The PDK used here is ASAP7 with modified .lib files: the timing, capacitance and power values were changed, while the .lef, .gds and wire RC files are unchanged. All results below are for the modified .lib, and differ from what the original PDK gives.

## src/rtl/divider_8by4_seq_if.sv

```systemverilog
// Handshake and operand/result bundle for the 8-by-4 sequential divider.
`timescale 1ns/1ps
interface divider_8by4_seq_if;
  logic       start_i;
  logic [7:0] dividend_i;
  logic [3:0] divisor_i;
  logic [7:0] quot_o;
  logic [3:0] rem_o;
  logic       busy_o;
  logic       done_o;
  logic       div_by_zero_o;
  logic       chk_err_o;

  modport slave (
    input  start_i, dividend_i, divisor_i,
    output quot_o, rem_o, busy_o, done_o, div_by_zero_o, chk_err_o
  );

  modport master (
    output start_i, dividend_i, divisor_i,
    input  quot_o, rem_o, busy_o, done_o, div_by_zero_o, chk_err_o
  );
endinterface

```

## src/rtl/divider_8by4_seq.sv

```systemverilog
// Restoring 8/4 unsigned divider, one quotient bit per clock.
// Optional result self-check enabled by DIVIDER_SELFCHECK_EN.
//   state | meaning
//   IDLE  | waiting for start; divide-by-zero answered here in one edge
//   RUN   | eight restoring iterations, MSB first
`timescale 1ns/1ps
module divider_8by4_seq (
  input  logic clk,
  input  logic rst_n,
  divider_8by4_seq_if.slave bus
);
  typedef enum logic {IDLE, RUN} state_t;

  state_t     state_q, state_d;
  logic [7:0] d_q, d_d;
  logic [3:0] dvs_q, dvs_d;
  logic [4:0] r_q, r_d;
  logic [2:0] cnt_q, cnt_d;
  logic [7:0] quot_q, quot_d;
  logic [3:0] rem_q, rem_d;
  logic       done_q, done_d;
  logic       dbz_q, dbz_d;

  logic [4:0] p;
  logic [4:0] r_sub;
  logic       ge;
  logic       accept;

  assign p      = {r_q[3:0], d_q[7]};
  assign ge     = (p >= {1'b0, dvs_q});
  assign r_sub  = p - {1'b0, dvs_q};
  assign accept = (state_q == IDLE) && bus.start_i && (bus.divisor_i != 4'h0);

  always_ff @(posedge clk or negedge rst_n) begin
    if (!rst_n) begin
      state_q <= IDLE;
      d_q     <= 8'h00;
      dvs_q   <= 4'h0;
      r_q     <= 5'h00;
      cnt_q   <= 3'h0;
      quot_q  <= 8'h00;
      rem_q   <= 4'h0;
      done_q  <= 1'b0;
      dbz_q   <= 1'b0;
    end else begin
      state_q <= state_d;
      d_q     <= d_d;
      dvs_q   <= dvs_d;
      r_q     <= r_d;
      cnt_q   <= cnt_d;
      quot_q  <= quot_d;
      rem_q   <= rem_d;
      done_q  <= done_d;
      dbz_q   <= dbz_d;
    end
  end

  always_comb begin
    state_d = state_q;
    d_d     = d_q;
    dvs_d   = dvs_q;
    r_d     = r_q;
    cnt_d   = cnt_q;
    quot_d  = quot_q;
    rem_d   = rem_q;
    done_d  = 1'b0;
    dbz_d   = dbz_q;
    case (state_q)
      IDLE: begin
        if (accept) begin
          d_d     = bus.dividend_i;
          dvs_d   = bus.divisor_i;
          r_d     = 5'h00;
          cnt_d   = 3'h0;
          dbz_d   = 1'b0;
          state_d = RUN;
        end else if (bus.start_i) begin
          quot_d = 8'hFF;
          rem_d  = 4'h0;
          dbz_d  = 1'b1;
          done_d = 1'b1;
        end
      end
      RUN: begin
        r_d   = ge ? r_sub : p;
        d_d   = {d_q[6:0], ge};
        cnt_d = cnt_q + 3'd1;
        if (cnt_q == 3'd7) begin
          quot_d  = {d_q[6:0], ge};
          rem_d   = ge ? r_sub[3:0] : p[3:0];
          done_d  = 1'b1;
          state_d = IDLE;
        end
      end
      default: state_d = IDLE;
    endcase
  end

  assign bus.quot_o        = quot_q;
  assign bus.rem_o         = rem_q;
  assign bus.busy_o        = (state_q == RUN);
  assign bus.done_o        = done_q;
  assign bus.div_by_zero_o = dbz_q;

`ifdef DIVIDER_SELFCHECK_EN
  // Reconstruct the dividend from the held result while done is high.
  logic [7:0]  dividend_q;
  logic        chk_q;
  logic [11:0] recon;

  assign recon = ({4'h0, quot_q} * {8'h00, dvs_q}) + {8'h00, rem_q};

  always_ff @(posedge clk or negedge rst_n) begin
    if (!rst_n) begin
      dividend_q <= 8'h00;
      chk_q      <= 1'b0;
    end else begin
      if (accept)
        dividend_q <= bus.dividend_i;
      if (done_q && !dbz_q && (recon != {4'h0, dividend_q}))
        chk_q <= 1'b1;
    end
  end

  assign bus.chk_err_o = chk_q;
`else
  assign bus.chk_err_o = 1'b0;
`endif
endmodule

```

## src/flat_wrapper.sv

```systemverilog
// flat-port wrapper written by rule: the top's interface ports become plain ports
module divider_8by4_seq_flat 
  (clk, rst_n, bus_start_i, bus_dividend_i, bus_divisor_i, bus_quot_o, bus_rem_o, bus_busy_o, bus_done_o, bus_div_by_zero_o, bus_chk_err_o);
  divider_8by4_seq_if bus_i ();
  input  logic clk;
  input  logic rst_n;
  input wire logic [$bits(bus_i.start_i)-1:0] bus_start_i;
  input wire logic [$bits(bus_i.dividend_i)-1:0] bus_dividend_i;
  input wire logic [$bits(bus_i.divisor_i)-1:0] bus_divisor_i;
  output wire logic [$bits(bus_i.quot_o)-1:0] bus_quot_o;
  output wire logic [$bits(bus_i.rem_o)-1:0] bus_rem_o;
  output wire logic [$bits(bus_i.busy_o)-1:0] bus_busy_o;
  output wire logic [$bits(bus_i.done_o)-1:0] bus_done_o;
  output wire logic [$bits(bus_i.div_by_zero_o)-1:0] bus_div_by_zero_o;
  output wire logic [$bits(bus_i.chk_err_o)-1:0] bus_chk_err_o;
  assign bus_i.start_i = bus_start_i;
  assign bus_i.dividend_i = bus_dividend_i;
  assign bus_i.divisor_i = bus_divisor_i;
  assign bus_quot_o = bus_i.quot_o;
  assign bus_rem_o = bus_i.rem_o;
  assign bus_busy_o = bus_i.busy_o;
  assign bus_done_o = bus_i.done_o;
  assign bus_div_by_zero_o = bus_i.div_by_zero_o;
  assign bus_chk_err_o = bus_i.chk_err_o;
  divider_8by4_seq u_core (.clk(clk), .rst_n(rst_n), .bus(bus_i));
endmodule
```

## config.mk

```make
export PLATFORM = asap7
export DESIGN_NAME = divider_8by4_seq_flat
export DESIGN_NICKNAME = d
export VERILOG_FILES = /design/src/rtl/divider_8by4_seq_if.sv /design/src/rtl/divider_8by4_seq.sv /design/src/flat_wrapper.sv
export SDC_FILE = /design/constraint.sdc
export NUM_CORES = 1
export LEC_CHECK = 0
export BUFFER_PORTS_ARGS = -buffer_cell BUFx2_ASAP7_75t_R
export CAP_MARGIN = 20
export CORE_AREA = 3 3 9.9 10.1
export CORNER = TC
export CTS_CLUSTER_DIAMETER = 25
export DETAILED_ROUTE_END_ITERATION = 8
export DIE_AREA = 0 0 12.9 13.1
export GPL_TIMING_DRIVEN = 0
export HOLD_SLACK_MARGIN = 15.0
export PLACE_DENSITY = 0.8
export SLEW_MARGIN = 40
export SYNTH_ARGS = -nofsm -noshare
export SYNTH_HDL_FRONTEND = slang
export SYNTH_SLANG_ARGS = --single-unit
export TC_NLDM_LIB_FILES = /design/modified/asap7sc7p5t_AO_RVT_TT_nldm_211120.lib /design/modified/asap7sc7p5t_INVBUF_RVT_TT_nldm_220122.lib /design/modified/asap7sc7p5t_OA_RVT_TT_nldm_211120.lib /design/modified/asap7sc7p5t_SIMPLE_RVT_TT_nldm_211120.lib /design/modified/asap7sc7p5t_SEQ_RVT_TT_nldm_220123.lib
```

## constraint.sdc

```tcl
# times in ps, capacitances in fF
create_clock -name clk -period 514 [get_ports clk]
set_clock_uncertainty 15 [all_clocks]
set_input_delay 51.4 -clock clk [delete_from_list [all_inputs] [get_ports clk]]
set_output_delay 51.4 -clock clk [all_outputs]
set_load 0.5 [all_outputs]
```

## asap7_excerpts/config.mk

```make
# Some lines of asap7/config.mk
# A value set with ?= is a default, which the design's own settings replace.
export DONT_USE_CELLS          = *x1p*_ASAP7* *xp*_ASAP7*
export DONT_USE_CELLS          += SDF* ICG*
export IO_PLACER_H             ?= M4
export IO_PLACER_V             ?= M5
export PLACE_DENSITY ?= 0.60
export MIN_ROUTING_LAYER       ?= M2
export MIN_CLK_ROUTING_LAYER   ?= M4
export MAX_ROUTING_LAYER       ?= M7
```

## asap7_excerpts/tech.lef

```lef
# Some lines of asap7/lef/asap7_tech_1x_201209.lef
LAYER M2
  TYPE ROUTING ;
  DIRECTION HORIZONTAL ;
  WIDTH 0.018 ;
  PITCH 0.045 0.036 ;
END M2
LAYER M3
  TYPE ROUTING ;
  DIRECTION VERTICAL ;
  PITCH 0.036 ;
  WIDTH 0.018 ;
END M3
LAYER M4
  TYPE ROUTING ;
  DIRECTION HORIZONTAL ;
  PITCH 0.048 ;
  WIDTH 0.024 ;
END M4
LAYER M5
  TYPE ROUTING ;
  DIRECTION VERTICAL ;
  PITCH 0.048 ;
  WIDTH 0.024 ;
END M5
LAYER M6
  TYPE ROUTING ;
  DIRECTION HORIZONTAL ;
  PITCH 0.064 ;
  WIDTH 0.032 ;
END M6
LAYER M7
  TYPE ROUTING ;
  DIRECTION VERTICAL ;
  PITCH 0.064 ;
  WIDTH 0.032 ;
  TYPE ROUTING ;
  DIRECTION VERTICAL ;
END M7
# Some lines of asap7/lef/asap7sc7p5t_28_R_1x_220121a.lef
SITE asap7sc7p5t
  CLASS CORE ;
  SIZE 0.054 BY 0.270 ;
END asap7sc7p5t
```

## asap7_excerpts/setRC.tcl

```tcl
# Some lines of asap7/setRC.tcl
# kohm/um and fF/um, for estimates until the routed wires are extracted.
set_layer_rc -layer M2 -resistance 4.62311E-02 -capacitance 1.84542E-01
set_layer_rc -layer M3 -resistance 3.63251E-02 -capacitance 1.53955E-01
set_layer_rc -layer M4 -resistance 2.03083E-02 -capacitance 1.89434E-01
set_layer_rc -layer M5 -resistance 1.93005E-02 -capacitance 1.71593E-01
set_layer_rc -layer M6 -resistance 1.18619E-02 -capacitance 1.76146E-01
set_layer_rc -layer M7 -resistance 1.25311E-02 -capacitance 1.47030E-01
set_wire_rc -signal -resistance 3.23151E-02 -capacitance 1.73323E-01
set_wire_rc -clock -resistance 5.13971E-02 -capacitance 1.44549E-01
```

## asap7_excerpts/modified/cells.lib

```liberty
/* modified .lib: these are not the original PDK's values */
/* Excerpt of the modified library that the flow read. It holds, for a selection of cell families,
   the type with the most instances after synthesis (run 1). It also covers part of the worst setup
   path after synthesis (run 1). Delay tables are given for some arcs of that path, cut to the rows
   and columns near its slews and loads. Where several tables fit an arc's edges, the slowest sets
   its delay; tables that set no delay on this path are left out. The other tables are samples, cut
   to their first index points. All files have the units and conditions of the first. Everything
   else is left out. */
/* /design/modified/asap7sc7p5t_AO_RVT_TT_nldm_211120.lib (modified) */
library (asap7sc7p5t_AO_RVT_TT_nldm_211120) {
  delay_model : table_lookup;
  capacitive_load_unit (1,ff);
  leakage_power_unit : "1pW";
  time_unit : "1ps";
  voltage_unit : "1V";
  nom_voltage : 0.7;
  lu_table_template (delay_template_7x7_x1) {
    variable_1 : input_net_transition;
    variable_2 : total_output_net_capacitance;
  }
  power_lut_template (power_template_7x7_x1) {
    variable_1 : input_transition_time;
    variable_2 : total_output_net_capacitance;
  }
  cell (AOI21x1_ASAP7_75t_R) {
    area : 0.11664;
    leakage_power () {
      value : 99.028;
    }
    pin (Y) {
      direction : output;
      function : "(!A1 * !B) + (!A2 * !B)";
      timing () {
        related_pin : "A2";
        timing_sense : negative_unate;
        timing_type : combinational;
        cell_rise (delay_template_7x7_x1) {
          index_1 ("20, 40");
          index_2 ("0.36, 0.72");
          values ( \
            "15.2123, 17.2219", \
            "19.1226, 21.5652" \
          );
        }
      }
      internal_power () {
        related_pin : "B";
        when : "(!A1 * !A2)";
        rise_power (power_template_7x7_x1) {
          index_1 ("5, 10");
          index_2 ("0.36, 0.72, 1.44");
          values ( \
            "0.248584, 0.252452, 0.257172", \
            "0.242954, 0.247765, 0.252117" \
          );
        }
      }
    }
    pin (A1) {
      direction : input;
      capacitance : 0.990143;
    }
    pin (A2) {
      direction : input;
      capacitance : 0.857327;
    }
    pin (B) {
      direction : input;
      capacitance : 1.00959;
    }
  }
}
/* /design/modified/asap7sc7p5t_INVBUF_RVT_TT_nldm_220122.lib (modified) */
library (asap7sc7p5t_INVBUF_RVT_TT_nldm_211120) {
  lu_table_template (delay_template_7x7_x1) {
    variable_1 : input_net_transition;
    variable_2 : total_output_net_capacitance;
  }
  power_lut_template (power_template_7x7_x1) {
    variable_1 : input_transition_time;
    variable_2 : total_output_net_capacitance;
  }
  cell (BUFx2_ASAP7_75t_R) {
    area : 0.0729;
    leakage_power () {
      value : 115.962;
    }
    pin (Y) {
      direction : output;
      function : "A";
      timing () {
        related_pin : "A";
        timing_sense : positive_unate;
        timing_type : combinational;
        cell_rise (delay_template_7x7_x1) {
          index_1 ("5, 10, 20");
          index_2 ("1.44, 2.88, 5.76");
          values ( \
            "25.7086, 30.7421, 39.8122", \
            "28.4073, 33.3349, 42.5714", \
            "33.3115, 38.2725, 47.3026" \
          );
        }
      }
    }
    pin (A) {
      direction : input;
      capacitance : 0.699905;
    }
  }
  cell (INVx1_ASAP7_75t_R) {
    area : 0.04374;
    leakage_power () {
      value : 77.7614;
    }
    pin (Y) {
      direction : output;
      function : "!A";
      internal_power () {
        related_pin : "A";
        rise_power (power_template_7x7_x1) {
          index_1 ("5, 10, 20");
          index_2 ("0.72, 1.44, 2.88");
          values ( \
            "0.0996923, 0.102301, 0.104063", \
            "0.0953143, 0.0977752, 0.0985287", \
            "0.0937793, 0.0953348, 0.0984271" \
          );
        }
      }
    }
    pin (A) {
      direction : input;
      capacitance : 0.657124;
    }
  }
  cell (INVx2_ASAP7_75t_R) {
    area : 0.05832;
    pin (Y) {
      direction : output;
      function : "!A";
      timing () {
        related_pin : "A";
        timing_sense : negative_unate;
        timing_type : combinational;
        cell_fall (delay_template_7x7_x1) {
          index_1 ("40, 80");
          index_2 ("2.88, 5.76, 11.52");
          values ( \
            "29.0215, 40.7089, 58.402", \
            "38.4822, 54.836, 78.5736" \
          );
        }
      }
    }
    pin (A) {
      direction : input;
      capacitance : 1.26438;
    }
  }
}
/* /design/modified/asap7sc7p5t_OA_RVT_TT_nldm_211120.lib (modified) */
library (asap7sc7p5t_OA_RVT_TT_nldm_211120) {
  lu_table_template (delay_template_7x7_x1) {
    variable_1 : input_net_transition;
    variable_2 : total_output_net_capacitance;
  }
  cell (OA211x2_ASAP7_75t_R) {
    area : 0.11664;
    leakage_power () {
      value : 155.277;
    }
    pin (Y) {
      direction : output;
      function : "(A1 * B * C) + (A2 * B * C)";
      timing () {
        related_pin : "B";
        timing_sense : positive_unate;
        timing_type : combinational;
        when : "(A1 * A2 * C)";
        cell_fall (delay_template_7x7_x1) {
          index_1 ("20, 40, 80");
          index_2 ("1.44, 2.88, 5.76");
          values ( \
            "67.4281, 74.1871, 84.9954", \
            "80.1827, 86.8523, 97.7461", \
            "103.585, 110.439, 121.288" \
          );
        }
      }
    }
    pin (A1) {
      direction : input;
      capacitance : 0.610115;
    }
    pin (A2) {
      direction : input;
      capacitance : 0.646135;
    }
    pin (B) {
      direction : input;
      capacitance : 0.492265;
    }
    pin (C) {
      direction : input;
      capacitance : 0.505567;
    }
  }
}
/* /design/modified/asap7sc7p5t_SIMPLE_RVT_TT_nldm_211120.lib (modified) */
library (asap7sc7p5t_SIMPLE_RVT_TT_nldm_211120) {
  lu_table_template (delay_template_7x7_x1) {
    variable_1 : input_net_transition;
    variable_2 : total_output_net_capacitance;
  }
  cell (AND2x2_ASAP7_75t_R) {
    area : 0.08748;
    leakage_power () {
      value : 199.215;
    }
    pin (Y) {
      direction : output;
      function : "(A * B)";
      timing () {
        related_pin : "A";
        timing_sense : positive_unate;
        timing_type : combinational;
        cell_rise (delay_template_7x7_x1) {
          index_1 ("5, 10, 20");
          index_2 ("1.44, 2.88");
          values ( \
            "23.3497, 27.6554", \
            "24.8052, 29.0979", \
            "27.5792, 31.8645" \
          );
        }
      }
    }
    pin (A) {
      direction : input;
      capacitance : 0.517159;
    }
    pin (B) {
      direction : input;
      capacitance : 0.563165;
    }
  }
  cell (FAx1_ASAP7_75t_R) {
    area : 0.20412;
    leakage_power () {
      value : 280.089;
    }
    pin (CON) {
      direction : output;
      function : "(!A * !B) + (!A * !CI) + (!B * !CI)";
      timing () {
        related_pin : "A";
        timing_sense : negative_unate;
        timing_type : combinational;
        cell_rise (delay_template_7x7_x1) {
          index_1 ("5, 10");
          index_2 ("0.72, 1.44, 2.88");
          values ( \
            "20.5951, 26.6365, 38.6534", \
            "22.3106, 28.4097, 40.4119" \
          );
        }
      }
    }
    pin (SN) {
      direction : output;
      function : "(A * B * !CI) + (A * !B * CI) + (!A * B * CI) + (!A * !B * !CI)";
    }
    pin (A) {
      direction : input;
      capacitance : 1.84523;
    }
    pin (B) {
      direction : input;
      capacitance : 2.01668;
    }
    pin (CI) {
      direction : input;
      capacitance : 1.5094;
    }
  }
  cell (NAND2x1_ASAP7_75t_R) {
    area : 0.08748;
    leakage_power () {
      value : 81.1996;
    }
    pin (Y) {
      direction : output;
      function : "(!A) + (!B)";
      timing () {
        related_pin : "A";
        timing_sense : negative_unate;
        timing_type : combinational;
        cell_rise (delay_template_7x7_x1) {
          index_1 ("5, 10");
          index_2 ("0.72, 1.44, 2.88");
          values ( \
            "15.5657, 20.0119, 28.6842", \
            "18.1387, 22.731, 31.3743" \
          );
        }
      }
    }
    pin (A) {
      direction : input;
      capacitance : 0.990183;
    }
    pin (B) {
      direction : input;
      capacitance : 0.990331;
    }
  }
  cell (NOR2x1_ASAP7_75t_R) {
    area : 0.08748;
    leakage_power () {
      value : 77.139;
    }
    pin (Y) {
      direction : output;
      function : "(!A * !B)";
      timing () {
        related_pin : "A";
        timing_sense : negative_unate;
        timing_type : combinational;
        cell_rise (delay_template_7x7_x1) {
          index_1 ("5, 10");
          index_2 ("0.72, 1.44, 2.88");
          values ( \
            "9.8759, 12.8614, 18.7428", \
            "11.4759, 14.4849, 20.3969" \
          );
        }
      }
    }
    pin (A) {
      direction : input;
      capacitance : 1.28174;
    }
    pin (B) {
      direction : input;
      capacitance : 1.30199;
    }
  }
  cell (OR3x1_ASAP7_75t_R) {
    area : 0.08748;
    leakage_power () {
      value : 105.702;
    }
    pin (Y) {
      direction : output;
      function : "(A) + (B) + (C)";
      timing () {
        related_pin : "C";
        timing_sense : positive_unate;
        timing_type : combinational;
        cell_fall (delay_template_7x7_x1) {
          index_1 ("10, 20, 40");
          index_2 ("1.44, 2.88");
          values ( \
            "56.1938, 66.4281", \
            "59.7774, 69.9694", \
            "66.1815, 76.444" \
          );
        }
      }
    }
    pin (A) {
      direction : input;
      capacitance : 0.63883;
    }
    pin (B) {
      direction : input;
      capacitance : 0.597307;
    }
    pin (C) {
      direction : input;
      capacitance : 0.597616;
    }
  }
  cell (OR4x1_ASAP7_75t_R) {
    area : 0.10206;
    pin (Y) {
      direction : output;
      function : "(A) + (B) + (C) + (D)";
      timing () {
        related_pin : "D";
        timing_sense : positive_unate;
        timing_type : combinational;
        cell_fall (delay_template_7x7_x1) {
          index_1 ("20, 40");
          index_2 ("0.72, 1.44");
          values ( \
            "68.0243, 75.0403", \
            "73.8933, 80.8888" \
          );
        }
      }
    }
    pin (A) {
      direction : input;
      capacitance : 0.643869;
    }
    pin (B) {
      direction : input;
      capacitance : 0.596003;
    }
    pin (C) {
      direction : input;
      capacitance : 0.591599;
    }
    pin (D) {
      direction : input;
      capacitance : 0.612611;
    }
  }
  cell (TIEHIx1_ASAP7_75t_R) {
    area : 0.04374;
    leakage_power () {
      value : 0.73654;
    }
    pin (H) {
      direction : output;
      function : "1";
    }
  }
  cell (XNOR2x2_ASAP7_75t_R) {
    area : 0.16038;
    leakage_power () {
      value : 333.517;
    }
    pin (Y) {
      direction : output;
      function : "(A * B) + (!A * !B)";
      timing () {
        related_pin : "A";
        timing_sense : positive_unate;
        timing_type : combinational;
        when : "B";
        cell_rise (delay_template_7x7_x1) {
          index_1 ("5, 10");
          index_2 ("1.44, 2.88, 5.76");
          values ( \
            "22.791, 26.6373, 33.2426", \
            "23.9926, 27.8385, 34.4451" \
          );
        }
      }
    }
    pin (A) {
      direction : input;
      capacitance : 0.943475;
    }
    pin (B) {
      direction : input;
      capacitance : 0.912138;
    }
  }
}
/* /design/modified/asap7sc7p5t_SEQ_RVT_TT_nldm_220123.lib (modified) */
library (asap7sc7p5t_SEQ_RVT_TT_nldm_220123) {
  lu_table_template (delay_template_7x7) {
    variable_1 : input_net_transition;
    variable_2 : total_output_net_capacitance;
  }
  power_lut_template (passive_power_template_7x1) {
    variable_1 : input_transition_time;
  }
  cell (DFFASRHQNx1_ASAP7_75t_R) {
    area : 0.37908;
    leakage_power () {
      value : 277.013;
    }
    pin (QN) {
      direction : output;
      function : "IQN";
      timing () {
        related_pin : "CLK";
        timing_sense : non_unate;
        timing_type : rising_edge;
        cell_rise (delay_template_7x7) {
          index_1 ("5, 10, 20");
          index_2 ("2.88, 5.76");
          values ( \
            "76.7019, 93.3483", \
            "78.7419, 95.3893", \
            "82.7108, 99.3525" \
          );
        }
      }
    }
    pin (CLK) {
      direction : input;
      capacitance : 0.481415;
      internal_power () {
        when : "(!D * !RESETN * !SETN * !QN)";
        rise_power (passive_power_template_7x1) {
          index_1 ("5, 10");
          values ( \
            "0.336438, 0.332776" \
          );
        }
      }
    }
    pin (D) {
      direction : input;
      capacitance : 0.584146;
    }
    pin (RESETN) {
      direction : input;
      capacitance : 0.769382;
    }
    pin (SETN) {
      direction : input;
      capacitance : 1.12263;
    }
    ff (IQN,IQNN) {
      clear : "!SETN";
      clocked_on : "CLK";
      next_state : "!D";
      preset : "!RESETN";
    }
  }
}
```

(results with the modified .lib)
# Word level (Yosys, flattened, before mapping)

Index checks and enable logic that the tools add are counted.

Register bits after elaboration: 34
Bits of input ports: 15
Output and inout bits: 16
Logic and storage cells: 50

Add/subtract/negate cells: 2
Magnitude comparators: 1
Equal/unequal tests: 5
Muxes and demuxes: 25
Bitwise operators: 1
Reductions and logical operators: 7

Operator list:

| cell                | number |
|---|---|
| $mux 8              | 4 |
| $pmux 8 s2          | 2 |
| $mux 4              | 6 |
| $pmux 4 s2          | 2 |
| $mux 1              | 7 |
| $ne 2x2->1 const B  | 3 |
| $pmux 3 s2          | 1 |
| $ge 5x4->1          | 1 |
| $pmux 1 s2          | 2 |
| $reduce_and 2->1    | 2 |
| $reduce_bool 4->1   | 1 |
| $sub 4x4->4         | 1 |
| $add 3x1->3 const B | 1 |
| $eq 3x3->1 const B  | 1 |
| $mux 3              | 1 |
| $reduce_and 3->1    | 1 |
| $logic_and 1x1->1   | 2 |
| $ne 2x1->1 const B  | 1 |
| $reduce_bool 2->1   | 1 |
| $not 1->1           | 1 |

# Logic depth before layout (Yosys ltp)

Gate-level depths: netlist (run 1).

Word-level depth: 5
Gate-level depth with buffers: 8
Depth with buffers taken out: 8

# Worst setup path before layout (run 1)

No wires, ideal clock.

Path type: register -> register
Start point: reg u_core.r_q[1]
End point: reg u_core.rem_q[3] (netlist: u_core.bus.rem_o[3])
Library setup time: 33.1 ps
Data arrival time: 419.6 ps
Required time: 465.9 ps
Setup slack: 46.2 ps
Cell stages (with the launch flop): 7
Path buffers: 0
Clock period less this slack: 467.8 ps
Path through: DFFASRHQNx1 -> INVx2 -> OA211x2 -> OR3x1 -> OR4x1 -> OA211x2 -> AOI21x1

Longest elaborated chain between the ends: 4
Elaborated cells between the ends (all ways): 5

RTL lines:

| element                                          | RTL line                                       | text |
|---|---|---|
| start, declared                                  | divider_8by4_seq.sv:17                         | `logic [4:0] r_q, r_d;` |
| start signal, assigned                           | divider_8by4_seq.sv:49                         | `r_q <= r_d;` |
| $sub 4x4->4 / $ge 5x4->1 (equally long branches) | divider_8by4_seq.sv:31, divider_8by4_seq.sv:30 |  |
| $mux 4 (*)                                       | divider_8by4_seq.sv:90                         | `rem_d = ge ? r_sub[3:0] : p[3:0];` |
| $mux 4 (*)                                       | divider_8by4_seq.sv:88                         | `if (cnt_q == 3'd7) begin` |
| $pmux 4 s2 (*)                                   | divider_8by4_seq.sv:68                         | `case (state_q)` |
| end signal, assigned                             | divider_8by4_seq.sv:52                         | `rem_q <= rem_d;` |
| end, declared                                    | divider_8by4_seq.sv:20                         | `logic [3:0] rem_q, rem_d;` |

Every way passes the cells marked *; elsewhere a longest branch is shown, timed or not. The select of a mux whose other input is x is not followed.
A chain may end at the register's enable or synchronous reset.

# Final worst setup path (run 1)

Start point: reg u_core.r_q[1]
End point: reg u_core.r_q[3]

Longest elaborated chain between the ends: 3
Elaborated cells between the ends (all ways): 4

RTL lines:

| element                                          | RTL line                                       | text |
|---|---|---|
| $sub 4x4->4 / $ge 5x4->1 (equally long branches) | divider_8by4_seq.sv:31, divider_8by4_seq.sv:30 |  |
| $mux 4 (*)                                       | divider_8by4_seq.sv:85                         | `r_d = ge ? r_sub : p;` |
| $pmux 4 s2 (*)                                   | divider_8by4_seq.sv:68                         |  |

Every way passes the cells marked *; elsewhere a longest branch is shown, timed or not.

# The excerpt's cells in the synthesized netlist (run 1)

Cells by type:

| cell                          | number | total area (um2) |
|---|---|---|
| DFFASRHQNx1                   | 34     | 12.889 |
| INVx1                         | 27     | 1.181 |
| NAND2x1                       | 12     | 1.050 |
| BUFx2                         | 11     | 0.802 |
| AOI21x1                       | 10     | 1.166 |
| OA211x2                       | 9      | 1.050 |
| OR3x1                         | 6      | 0.525 |
| OR4x1                         | 5      | 0.510 |
| AND2x2                        | 5      | 0.437 |
| XNOR2x2                       | 4      | 0.642 |
| NOR2x1                        | 3      | 0.262 |
| FAx1                          | 1      | 0.204 |
| INVx2                         | 1      | 0.058 |
| TIEHIx1                       | 1      | 0.044 |
| types not in the excerpt (15) | 43     | 5.278 |
| total                         | 172    | 26.098 |

# Worst setup path after synthesis (run 1), arc by arc

No wires, ideal clock.

Path type: register -> register
Launch clock arrival: 0.0 ps

Arcs:

| cell        | pins      | transitions  | input slew (ps) | fanout | load capacitance (fF) | cell delay (ps) | arrival at the output (ps) |
|---|---|---|---|---|---|---|---|
| DFFASRHQNx1 | CLK -> QN | rise -> rise | 0.0             | 5      | 4.12                  | 81.9            | 81.9 |
| INVx2       | A -> Y    | rise -> fall | 58.6            | 5      | 3.23                  | 35.1            | 116.9 |
| OA211x2     | A2 -> Y   | fall -> fall | 39.4            | 2      | 1.93                  | 73.2            | 190.2 |
| OR3x1       | C -> Y    | fall -> fall | 29.4            | 3      | 1.96                  | 66.5            | 256.7 |
| OR4x1       | D -> Y    | fall -> fall | 35.0            | 1      | 0.48                  | 70.1            | 326.8 |
| OA211x2     | B -> Y    | fall -> fall | 22.9            | 2      | 2.42                  | 73.9            | 400.7 |
| AOI21x1     | A2 -> Y   | fall -> rise | 31.8            | 1      | 0.58                  | 18.9            | 419.6 |

Data arrival time: 419.6 ps
Required time: 465.9 ps
Setup slack: 46.2 ps

(results with the modified .lib)
==> impl_metrics.yaml, run 1 <==
timing:
  period_share_pct: 97.1
  rsz0062_at_grt: "no"
  worst_slew_pin_slew_ps: 152
  max_freq_ghz: 2.00
  drv_slew: 0
  setup-violations-final: 0
  slew_headroom_pct: 52.4
  hold_viol: 0
  hold_ws_ps: 16.7
  setup_tns_ps: 0
  timing.final.crit_period_ps: 499
die:
  start_util_pct: 56.4
  ios: 31
  die_w_um: 12.9
  coreArea_um2: 46.3
  dieHeight_um: 13.1
  die_area_um2: 169
  placementRows: 25
setup_path:
  slowest_delay_ps: 103
  crit_family: "compound AO/OA/AOI/OAI gates"
  worst_ep_arrival_time_ps: 545
  rr_startpoint: "u_core.r_q[1]$_DFFE_PN0P_"
  timing.critical_path.cells: "INVx2, OA211x2, OR3x1, OR4x1, OA211x2, OAI21x1"
  startpoint_type: "register"
  crit_top_cell: "OA211x2"
  r2r_cells: 6
  rrSetupSlack_ps: 15
  cp-end-kind: "register"
  cp_data_required_time_ps: 560
  reg2reg_to: "u_core.r_q[3]$_DFFE_PN0P_"
  path_buf_inv: 1
  crit_fanout: 5
  slowest_stage: "DFFASRHQNx1"
  crit_type: "register to register"
clock_network:
  root_buffer: "BUFx2"
  cts.clk_slew.worst_paths_ps: 51
  htree_levels: 2
  postCtsSetupBuffers: 0
  cts_tree: "done"
  clockBufferDepth: 2
  cts.sinks: 34
  clkLatencyLatePin_ps: 86
  numCtsBuffers: 5
logic_synthesis:
  synth_warnings: 1
  synth.distinct_cells: 29
  synthArstFlopShare_pct: 100
  synth_area_leaders: "DFFASRHQNx1, INVx1, AOI22x1"
  yosysSeqAreaShare_pct: 49.4
  ys_ff_latch: 34
  synth_top_area_share_pct: 49.4
  synth_area_um2: 26.1
  synth_area_per_cell_um2: 0.152
  synthXorXnorAreaFrac_pct: 2.46
  syn_inst: 172
  synth_top_flop_cell: "DFFASRHQNx1"
  yosys-top-cells-count: "DFFASRHQNx1, INVx1, NAND2x1"
  synth_top_area_cell: "DFFASRHQNx1"
  synth_comb_area_leader: "compound AO/OA/AOI/OAI gates"
  synth_compound_area_share_pct: 26.5
  synthSimpleGateAreaFrac_pct: 12.3
  synth-adder-area-share_pct: 0.782
  synth_most_common_cell: "DFFASRHQNx1"
run:
  cap_violations: 0
power_and_ir_drop:
  leakage_nw: 20.9
  power.density_nw_per_um2: 14200
  irDropWorstVdd_mv: 2.92
grt:
  grt_pass1_wl_um: 833
  track_usage_pct: 3.89
  grt_pass1_vias: 1717
  overflow: 0
  grt_max_degree: 35
drt:
  drtPass1Iterations: 3
  ant_nets: 0
  vias: 1837
  routed_wl_um: 519
  drc: 0
  drt-initial-drc-count: 67
  vias_per_cell: 5.96
  avgRoutedWirePerCell_um: 1.69
finish:
  final_core_util_pct: 71.3
  fin_nets: 273
  syn_to_final_growth_pct: 26.5
  diodes: 0
  fin_cells: 308
  layout-drive-gt1-share_pct: 36.4
placed_design:
  dpl.cell_count: 284
  gp_congestion: 0.481
  dpl.hpwl_um: 403
  io_buffers: 29
worst_hold_path:
  hold_class: "primary input to async pin"
outcome:
  run_status: "finished, final reports clean"
==> report_power, final <==
group          internal, W  switching, W
Sequential        0.000164     0.0000398
Combinational     0.000107      0.000114
Clock            0.0000156     0.0000278
Total             0.000286      0.000182
==> flip-flops by register name, summed over array words and instances, names as in the netlist <==
register,cells
u_core.bus.busy_o,1
u_core.cnt_q,3
u_core.d_q,8
u_core.bus.quot_o,8
u_core.bus.div_by_zero_o,1
u_core.dvs_q,4
u_core.bus.done_o,1
u_core.bus.rem_o,4
u_core.r_q,4
==> placed cells by master (no fill, tap or decap), drive strengths merged <==
cell and n:
XNOR2 4, OA222 1, AO21 6, AO22 2
DFFASRHQN 34, AO32 3, OA21 4, OR3 6
AO222 1, INV 30, OAI21 7, NAND2 12
TIEHI 34, OR4 5, BUF 63, FA 1
NOR2 3, AO31 1, AND3 5, AO221 1
AOI21 10, OA211 9, TIELO 1, OA31 1
AO211 1, AND2 5, AOI22 8
==> per-stage QoR <==
| step | instance area (µm²) | power [W] | setup slack [ps] |
|---|---|---|---|
| after floorplan | 27.5 | 0.000387 | 46.2 |
| after global placement | 31.1 | 0.000424 | 29.6 |
| after detailed placement | 31.1 | 0.000427 | 26.5 |
| after CTS | 32.8 | 0.000471 | 14.5 |
| after global routing | 33.0 | 0.000489 | 3.65 |
| final | 33.0 | 0.000468 | 14.8 |
==> worst max-delay path by stage <==
stage,startpoint,endpoint,slack [ps],cells past startpoint
2_1_floorplan,u_core.r_q[1]$_DFFE_PN0P_,u_core.bus.rem_o[3]$_DFFE_PN0P_,46,6
3_3_place_gp,u_core.r_q[1]$_DFFE_PN0P_,u_core.bus.rem_o[3]$_DFFE_PN0P_,30,6
3_5_place_dp,u_core.r_q[1]$_DFFE_PN0P_,u_core.bus.rem_o[3]$_DFFE_PN0P_,26,6
4_1_cts,u_core.bus.busy_o$_DFF_PN0_,bus_busy_o,14,4
5_1_grt,u_core.r_q[1]$_DFFE_PN0P_,u_core.r_q[3]$_DFFE_PN0P_,4,6
6_report,u_core.r_q[1]$_DFFE_PN0P_,u_core.r_q[3]$_DFFE_PN0P_,15,6
==> worst reg2reg max path, stage by stage, from the launching register on <==
cell         delay, ps
DFFASRHQNx1        103
INVx2               40
OA211x2             77
OR3x1               70
OR4x1               74
OA211x2             76
OAI21x1             20
==> per-layer routing <==
metal / wire length, µm / track usage (%)
M4: 56 / 2.07
M5: 36 / 1.80
M2: 176 / 7.70
M7: 0 / 0
M3: 249 / 7.48
M6: 0 / 0
==> cell families after synthesis <==
logic type / Yosys count
AND/OR/NAND/NOR: 36
AO/OA/AOI/OAI: 55
flip-flops: 34
buffers and inverters: 40
adder cells (fa/ha/maj): 1
other: 2
XOR/XNOR: 4
==> layout make-up <==
class | count | area [µm²]
flip-flops and latches | 34 | 12.9
fillers | 249 | 13.3
inverters | 29 | 1.34
clock buffers | 7 | 0.598
multi-input cells | 96 | 11.0
repair buffers | 46 | 3.38
plain buffers | 10 | 0.729
well taps | 50 | 1.46
tie cells | 35 | 1.53
clock inverters | 1 | 0.0875
==> timing repair <==
item / CTS / global route
gates resized for setup: 1 / 0
hold buffers: 13 / 4
setup endpoints to repair: 1 / 1
endpoints found under the hold margin: 41 / 4
Power figures use the tool's default switching activity.
==> inputs of run 2 (changes only) <==
- BUFFER_PORTS_ARGS: -buffer_cell BUFx2_ASAP7_75t_R -> not set
- CORE_AREA: 3 3 9.9 10.1 -> 3 3 9.7 9.9
- DIE_AREA: 0 0 12.9 13.1 -> 0 0 12.7 12.9
- DONT_BUFFER_PORTS: not set -> 1
- PLACE_DENSITY: 0.8 -> 0.78
(results with the modified .lib)
==> run 2 against run 1 <==
- global-route usage grew 0.40 points
- setup slack gained 1.1 ps
- critical endpoint unchanged
- worst hold slack gained 0.93 ps
- via count grew 1.7%
- final cell count shrank 7.1%
- clock power shrank 3%
- count of clock-buffer cells in the layout is the same
- combinational power shrank 2%
- largest cell class unchanged
==> impl_metrics.yaml, run 2 (synthesized netlist as in run 1, its figures left out) <==
placed_design:
  io_buffers: 0
  dpl.hpwl_um: 420
  preCtsSetupSlack_ps: 22.8
  gp_congestion: 0.502
finish:
  syn_to_final_growth_pct: 20.4
  final_cell_mix: "BUFx2, DFFASRHQNx1, TIEHIx1, INVx1, NAND2x1"
  final_core_util_pct: 73.0
  fin_nets: 253
  diodes: 0
  multi_input_area_um2: 11.0
  final_common_cell: "BUFx2"
  fillCellCount: 201
  regArea_um2: 12.9
  layout-drive-gt1-share_pct: 30.3
power_and_ir_drop:
  power.density_nw_per_um2: 14800
  irDropWorstVdd_mv: 2.98
  leakage_nw: 19.2
drt:
  routed_wl_um: 567
  vias_per_cell: 6.53
  drtPass1Iterations: 2
  drc: 0
  drt-initial-drc-count: 76
  vias: 1869
  avgRoutedWirePerCell_um: 1.98
  ant_nets: 0
clock_network:
  numCtsBuffers: 5
  cts.clk_slew.worst_paths_ps: 49
  clockBufferDepth: 2
  cts_resized: 0
  clkLatencyLatePin_ps: 87
  root_buffer: "BUFx2"
  cts_tree: "done"
  cts.sinks: 34
  htree_levels: 2
die:
  start_util_pct: 60.6
  die_area_um2: 164
  die_w_um: 12.7
  dieHeight_um: 12.9
  ios: 31
  placementRows: 24
  coreArea_um2: 43.0
timing:
  slew_headroom_pct: 51.6
  timing.final.crit_period_ps: 498
  rsz0062_at_grt: "no"
  setup-violations-final: 0
  drv_slew: 0
  timing.final.ws_setup_ps: 16.0
  worst_slew_pin_slew_ps: 155
  period_share_pct: 96.9
  max_freq_ghz: 2.01
  hold_viol: 0
  setup_tns_ps: 0
setup_path:
  startpoint_type: "register"
  path_depth: 6
  r2r_cells: 6
  cp-end-kind: "register"
  crit_top_cell: "OA211x2"
  cp_data_required_time_ps: 567
  crit_type: "register to register"
  timing.critical_path.cells: "INVx2, OA211x2, OR3x1, OR4x1, OA211x2, OAI21x1"
  path_buf_inv: 1
  crit_fanout: 5
  slowest_stage: "DFFASRHQNx1"
  slowest_delay_ps: 102
  worst_ep_arrival_time_ps: 551
  crit_family: "compound AO/OA/AOI/OAI gates"
grt:
  grt_pass1_vias: 1820
  track_usage_pct: 4.28
  grt_max_degree: 35
  overflow: 0
  grt_pass1_wl_um: 879
worst_hold_path:
  hold_depth: 4
  hold_class: "primary input to register"
outcome:
  run_status: "finished, final reports clean"
run:
  cap_violations: 0
## run 2: changes by cell type in the layout (fill, tap and decap cells not counted), sizes merged
cell  delta
BUF     -20
## run 2: final timing paths
kind / to / slack (ps) / start
min reg2reg: u_core.bus.quot_o[0]$_DFFE_PN0P_ / 54 / u_core.bus.quot_o[0]$_DFFE_PN0P_
max in group asynchronous: u_core.bus.quot_o[5]$_DFFE_PN0P_ / 421 / rst_n
min: u_core.d_q[1]$_DFFE_PN0P_ / 18 / bus_dividend_i[1]
max: u_core.r_q[3]$_DFFE_PN0P_ / 16 / u_core.r_q[1]$_DFFE_PN0P_
min in group asynchronous: u_core.bus.rem_o[0]$_DFFE_PN0P_ / 19 / rst_n
max reg2reg: u_core.r_q[3]$_DFFE_PN0P_ / 16 / u_core.r_q[1]$_DFFE_PN0P_
## run 2: layer usage
metal | global-route usage [%] | share of wire, % | wire length, µm
M2 | 8.14 | 32 | 179
M3 | 8.54 | 50 | 282
M4 | 1.72 | 11 | 62
M5 | 2.54 | 7.4 | 42
M6 | 0 | 0 | 0
M7 | 0 | 0 | 0
## run 2: worst reg2reg max path: stages (launching register included)
cell and delay (ps):
DFFASRHQNx1 102, INVx2 43, OA211x2 79, OR3x1 69
OR4x1 74, OA211x2 76, OAI21x1 20
## run 2: through the flow
| step | hold WS (ps) | power, W | area (µm²) | std cells |
|---|---|---|---|---|
| 6_report | 17.6 | 0.000464 | 31.4 | 286 |
| 3_3_place_gp | 12.3 | 0.000407 | 28.9 | 253 |
| 4_1_cts | 16.2 | 0.000463 | 31.3 | 284 |
| 2_1_floorplan | 11.4 | 0.000387 | 27.5 | 205 |
| 3_5_place_dp | 12.4 | 0.000413 | 28.9 | 253 |
| 5_1_grt | 15.1 | 0.000481 | 31.4 | 286 |
## run 2: where the power goes
group,total [W],internal [W],switching (W)
Clock,0.0000421,0.0000151,0.0000270
Combinational,0.000217,0.000102,0.000115
Sequential,0.000204,0.000164,0.0000404
Total,0.000464,0.000281,0.000183
## run 2: layout make-up
class                      count  area share [%]
sequential                    34            41.0
inverter                      29            4.22
clock buffer                   7            1.90
buffer                        11            2.55
tie                           35            4.87
clock inverter                 1           0.139
tap                           48            4.45
multi-input combinational     96            35.0
timing repair buffer          25            5.85
## run 2: timing repair
item                                   CTS  global route
setup buffers                            0             0
hold buffers                            23             2
endpoints found under the hold margin   50            35
